$ cat src/rtl/mux_sel_pkg.sv
// Shared select type, reset value and LED decode for the mux select controller.
package mux_sel_pkg;

  typedef logic [1:0] sel_t;

  localparam sel_t SEL_RESET = 2'b00;

  function automatic logic [3:0] sel_to_onehot(input sel_t sel);
    logic [3:0] oh;
    oh      = 4'b0000;
    oh[sel] = 1'b1;
    return oh;
  endfunction

endpackage

$ cat src/rtl/btn_debounce.sv
// Two-flop synchronizer plus counting debouncer; `level` is the accepted button level.
module btn_debounce #(
  parameter int DB_CYCLES = 1000000
) (
  input  logic clk,
  input  logic rst,
  input  logic btn_raw,
  output logic level
);

  localparam int CW = $clog2(DB_CYCLES);
  localparam logic [CW-1:0] DB_LAST = CW'(DB_CYCLES - 1);

  logic [1:0]    sync_q;
  logic [CW-1:0] cnt;

  // The level flips only after DB_CYCLES consecutive cycles of disagreement.
  always_ff @(posedge clk) begin
    if (rst) begin
      sync_q <= 2'b00;
      cnt    <= '0;
      level  <= 1'b0;
    end else begin
      sync_q <= {sync_q[0], btn_raw};
      if (sync_q[1] == level) begin
        cnt <= '0;
      end else if (cnt == DB_LAST) begin
        level <= ~level;
        cnt   <= '0;
      end else begin
        cnt <= cnt + 1'b1;
      end
    end
  end

endmodule

$ cat src/rtl/mux_sel_ctrl.sv
// Button/auto-scan driven 2-bit select for a 4:1 mux slice.
// Auto-scan timer is present only when MUX_SEL_AUTOSCAN_EN is defined.
module mux_sel_ctrl
  import mux_sel_pkg::*;
#(
  parameter int DB_CYCLES   = 1000000,
  parameter int SCAN_CYCLES = 50000000
) (
  input  logic       clk,
  input  logic       rst,
  input  logic       btn_step,
  input  logic       btn_dir,
  input  logic       auto_en,
  output logic [1:0] s,
  output logic [3:0] sel_onehot,
  output logic       step
);

  logic       level;
  logic       level_d;
  logic       press_q;
  logic [1:0] dir_sync;
  logic       advance;
  sel_t       s_next;

  btn_debounce #(
    .DB_CYCLES(DB_CYCLES)
  ) u_btn_debounce (
    .clk    (clk),
    .rst    (rst),
    .btn_raw(btn_step),
    .level  (level)
  );

  // Registered rising-edge detect: releases never produce a press.
  always_ff @(posedge clk) begin
    if (rst) begin
      dir_sync <= 2'b00;
      level_d  <= 1'b0;
      press_q  <= 1'b0;
    end else begin
      dir_sync <= {dir_sync[0], btn_dir};
      level_d  <= level;
      press_q  <= level & ~level_d;
    end
  end

`ifdef MUX_SEL_AUTOSCAN_EN
  localparam int SW = $clog2(SCAN_CYCLES);
  localparam logic [SW-1:0] SCAN_LAST = SW'(SCAN_CYCLES - 1);

  logic [1:0]    auto_sync;
  logic [SW-1:0] scan_cnt;
  logic          scan_tc;

  assign scan_tc = auto_sync[1] && (scan_cnt == SCAN_LAST);

  // A press restarts the scan period so the next auto step is a full period away.
  always_ff @(posedge clk) begin
    if (rst) begin
      auto_sync <= 2'b00;
      scan_cnt  <= '0;
    end else begin
      auto_sync <= {auto_sync[0], auto_en};
      if (!auto_sync[1] || press_q || scan_tc) begin
        scan_cnt <= '0;
      end else begin
        scan_cnt <= scan_cnt + 1'b1;
      end
    end
  end

  assign advance = press_q | scan_tc;
`else
  localparam int unused_scan_cycles = SCAN_CYCLES;
  logic unused_auto_en;
  assign unused_auto_en = auto_en;
  assign advance        = press_q;
`endif

  always_comb begin
    s_next = s;
    if (advance) begin
      s_next = dir_sync[1] ? s - 2'd1 : s + 2'd1;
    end
  end

  always_ff @(posedge clk) begin
    if (rst) begin
      s          <= SEL_RESET;
      sel_onehot <= sel_to_onehot(SEL_RESET);
      step       <= 1'b0;
    end else begin
      s          <= s_next;
      sel_onehot <= sel_to_onehot(s_next);
      step       <= advance;
    end
  end

endmodule

$ cat config.mk
export PLATFORM = asap7
export DESIGN_NAME = mux_sel_ctrl
export DESIGN_NICKNAME = d
export VERILOG_FILES = /design/src/rtl/mux_sel_pkg.sv /design/src/rtl/btn_debounce.sv /design/src/rtl/mux_sel_ctrl.sv
export SDC_FILE = /design/constraint.sdc
export NUM_CORES = 1
export LEC_CHECK = 0
export BUFFER_PORTS_ARGS = -buffer_cell BUFx3_ASAP7_75t_R
export CORE_ASPECT_RATIO = 0.8
export CORE_MARGIN = 1
export CORE_UTILIZATION = 60
export CORNER = BC
export DETAILED_ROUTE_END_ITERATION = 6
export PLACE_DENSITY = 0.81
export RECOVER_POWER = 100
export SYNTH_ARGS = -nofsm -noshare
export SYNTH_HDL_FRONTEND = slang
export SYNTH_SLANG_ARGS = --single-unit
export TNS_END_PERCENT = 100
$ cat constraint.sdc
# times in ps, capacitances in fF
create_clock -name clk -period 410 [get_ports clk]
set_input_delay 20.5 -clock clk [delete_from_list [all_inputs] [get_ports clk]]
set_output_delay 20.5 -clock clk [all_outputs]
set_load 1 [all_outputs]
==> results_dict.tcl <==
set metrics [dict create \
    yosys-top-cells-area "DFFHQNx1 46%, AND3x1 4.8%, NAND2x1 4.0%, NOR2x1 4.0%, INVx1 3.8%" \
    end_kind "register" \
    power_mw 0.192 \
    avgRoutedWirePerCell_um 1.48 \
    setup_viol 0 \
    grt_pass1_vias 1316 \
    num_vias 1370 \
    cts-resized-gates 0 \
    die_h_um 7.38 \
    synth_cell_type_count 30 \
    status "finished, final reports clean" \
    ys_ff_latch 34 \
    wl_um 310 \
    synth_ff_type "DFFHQNx1" \
    areaGrowthSynthToFinish_pct 9.40 \
    crit_required_ps 442 \
    yosysWarnings 1 \
    postSynthCellCount 156 \
    slew_headroom_pct 76.6 \
    fmax_mhz 4870 \
    synth_area_um2 21.7 \
    fp.coreArea_um2 34.4 \
    start_util_pct 63.2 \
    layout_setup_ws_ps 205 \
    cts_tree "done" \
    maxCapViolCount 0 \
    vias_per_cell 6.56 \
    use_m4_pct 3.10 \
    std_cell_rows 19 \
    fin_crit_ps 205 \
    holdWs_ps 4.71 \
    crit_path_top_delay_cell "DFFHQNx1" \
    path_class "reg -> reg" \
    synth.avg_cell_area_um2 0.139 \
    yosys-top-cells-count "34 x DFFHQNx1, 19 x INVx1, 12 x AND3x1" \
    power.leakage_nw 14.2 \
    synth_top_area_share_pct 45.6 \
    place_hpwl_um 227 \
    top_usage_layer "M2" \
    crit_path_start_kind "register" \
    pre_cts_slack_ps 200 \
    crit_path_max_incr_delay_ps 55 \
    fin_crit_sh_pct 50.1 \
    crit_chain "OR4x1, OR3x1, XOR2x2, AND2x4" \
    grtUsagem3_pct 13.5 \
    firstDrtPassIters 3 \
    fin_worst_skew_ps 3.30 \
    clk_latency_ps 37 \
    clockRootBuffer "BUFx2" \
    path_clk_slew_ps 21 \
    grt_pass1_wl_um 545 \
    num_antenna_cells 0 \
    port_buffers 10 \
    power_density_nw_per_um2 8060 \
    clock_sinks 34 \
    cts_buffer_depth 2 \
    worstPathArrival_ps 237 \
    drt_iter0_drc 36 \
    numCtsBuffers 5 \
    grt_max_degree 18 \
    hold_class "in -> reg" \
    dieWidth_um 8.73 \
    io_pins 12 \
    maxSlewViolCount 0 \
    synth_fp_nets 161 \
    worstPathMaxFanout 12 \
    ys_seq_area_share_pct 45.6 \
    fillers 182 \
    rsz0062_at_grt "no" \
    irDropWorstVdd_v 0.00184 \
    overflow 0 \
    synth_top_area_cell "DFFHQNx1" \
    gp_congestion 0.488 \
    drc 0 \
    cts_setup_buffers 0 \
    grt_util_m2_pct 14.2 \
    drive_gt1_share_pct 30.4 \
    dieArea_um2 64.4 \
    final_antenna_net_count 0 \
    worst_pin_slew_ps 74.9 \
    h-tree-depth 2 \
    grt_usage_pct 6.85 \
    synth_most_common_cell "DFFHQNx1" \
    finalSetupTns_ps 0 \
    final-hold-violation-count 0 \
    synthArstFlopShare_pct 0 \
    fin_nets 176 \
]
placed cells by master (no fill, tap or decap):
master and instances:
NAND2x1 10, OR4x2 1, AOI21x1 1, OR3x4 2, NOR3x1 3, NAND3x1 1
AND3x1 12, AND2x4 3, AND2x2 5, XNOR2x2 2, OA31x2 1, BUFx2 18
OR5x1 2, OA21x2 1, AO31x2 1, XOR2x2 3, OA211x2 6, AO21x1 5
OR3x1 7, OR4x1 8, OAI21x1 6, BUFx3 2, OR2x2 6, DFFHQNx1 34
INVx1 19, NOR2x1 10, AND4x1 1, OR5x2 1
critical path: cells and delay by family, from the launching register on:
family           cells  cell delay [ps]
XOR/XNOR             1               36
AND/OR/NAND/NOR      3              108
flip-flops           1               55
flip-flops by register name, summed over array words and instances (netlist names):
name                   count
step                       1
advance                    1
s                          2
u_btn_debounce.level       1
u_btn_debounce.sync_q      2
level_d                    1
sel_onehot                 4
u_btn_debounce.cnt        20
dir_sync                   2
power breakdown:
group          total [mW]  internal (mW)  switching, mW  leakage, nW
combinational     0.00484        0.00255        0.00228         8.34
clock              0.0613         0.0227         0.0387        0.304
sequential          0.125          0.125       0.000663         5.55
total               0.192          0.150         0.0416         14.2
final timing paths:
kind	start	end	slack (ps)	depth (start not counted)
setup / recovery	u_btn_debounce.cnt[0]	u_btn_debounce.cnt[9]	205	4
hold / removal	btn_step	u_btn_debounce.sync_q[0]	5	3
setup reg to reg	u_btn_debounce.cnt[0]	u_btn_debounce.cnt[9]	205	4
hold reg to reg	dir_sync[0]	dir_sync[1]	34	1
cell type report:
type	count	area, um^2	area share (%)
sequential	34	9.91	41.7
inverter	19	0.831	3.50
clock buffer	7	0.510	2.15
multi-input combinational	98	10.4	43.9
tap	38	1.11	4.66
timing repair buffer	13	0.977	4.11
metal layers:
metal | part of all wire (%) | wire length (um) | vias to the layer above
M7 | 0 | 0 | -
M2 | 41 | 126 | 743
M1 | - | - | 555
M4 | 7.4 | 23 | 13
M6 | 0 | 0 | 0
M5 | 2.9 | 9 | 0
M3 | 48 | 150 | 59
logic make-up (layout without fill, tap and decap cells):
kind of cell | after synthesis | count (layout) | synth area share (%)
AND/OR/NAND/NOR | 72 | 72 | 33.2
flip-flops | 34 | 34 | 45.6
buffers and inverters | 24 | 39 | 5.97
AO/OA/AOI/OAI | 21 | 21 | 11.5
XOR/XNOR | 5 | 5 | 3.69
per-stage QoR:
step	util, %	area (um^2)	cells
finish	69.2	23.8	209
global route	69.2	23.8	209
CTS	69.8	24.0	209
detailed placement	67.7	23.2	199
global placement	67.7	23.2	199
floorplan	-	21.7	156
what timing repair did:
| item | in CTS | in global routing |
|---|---|---|
| endpoints found under the setup margin | 0 | 0 |
| hold buffers | 3 | 0 |
| hold endpoints to repair | 8 | 0 |
Power figures use the tool's default switching activity.
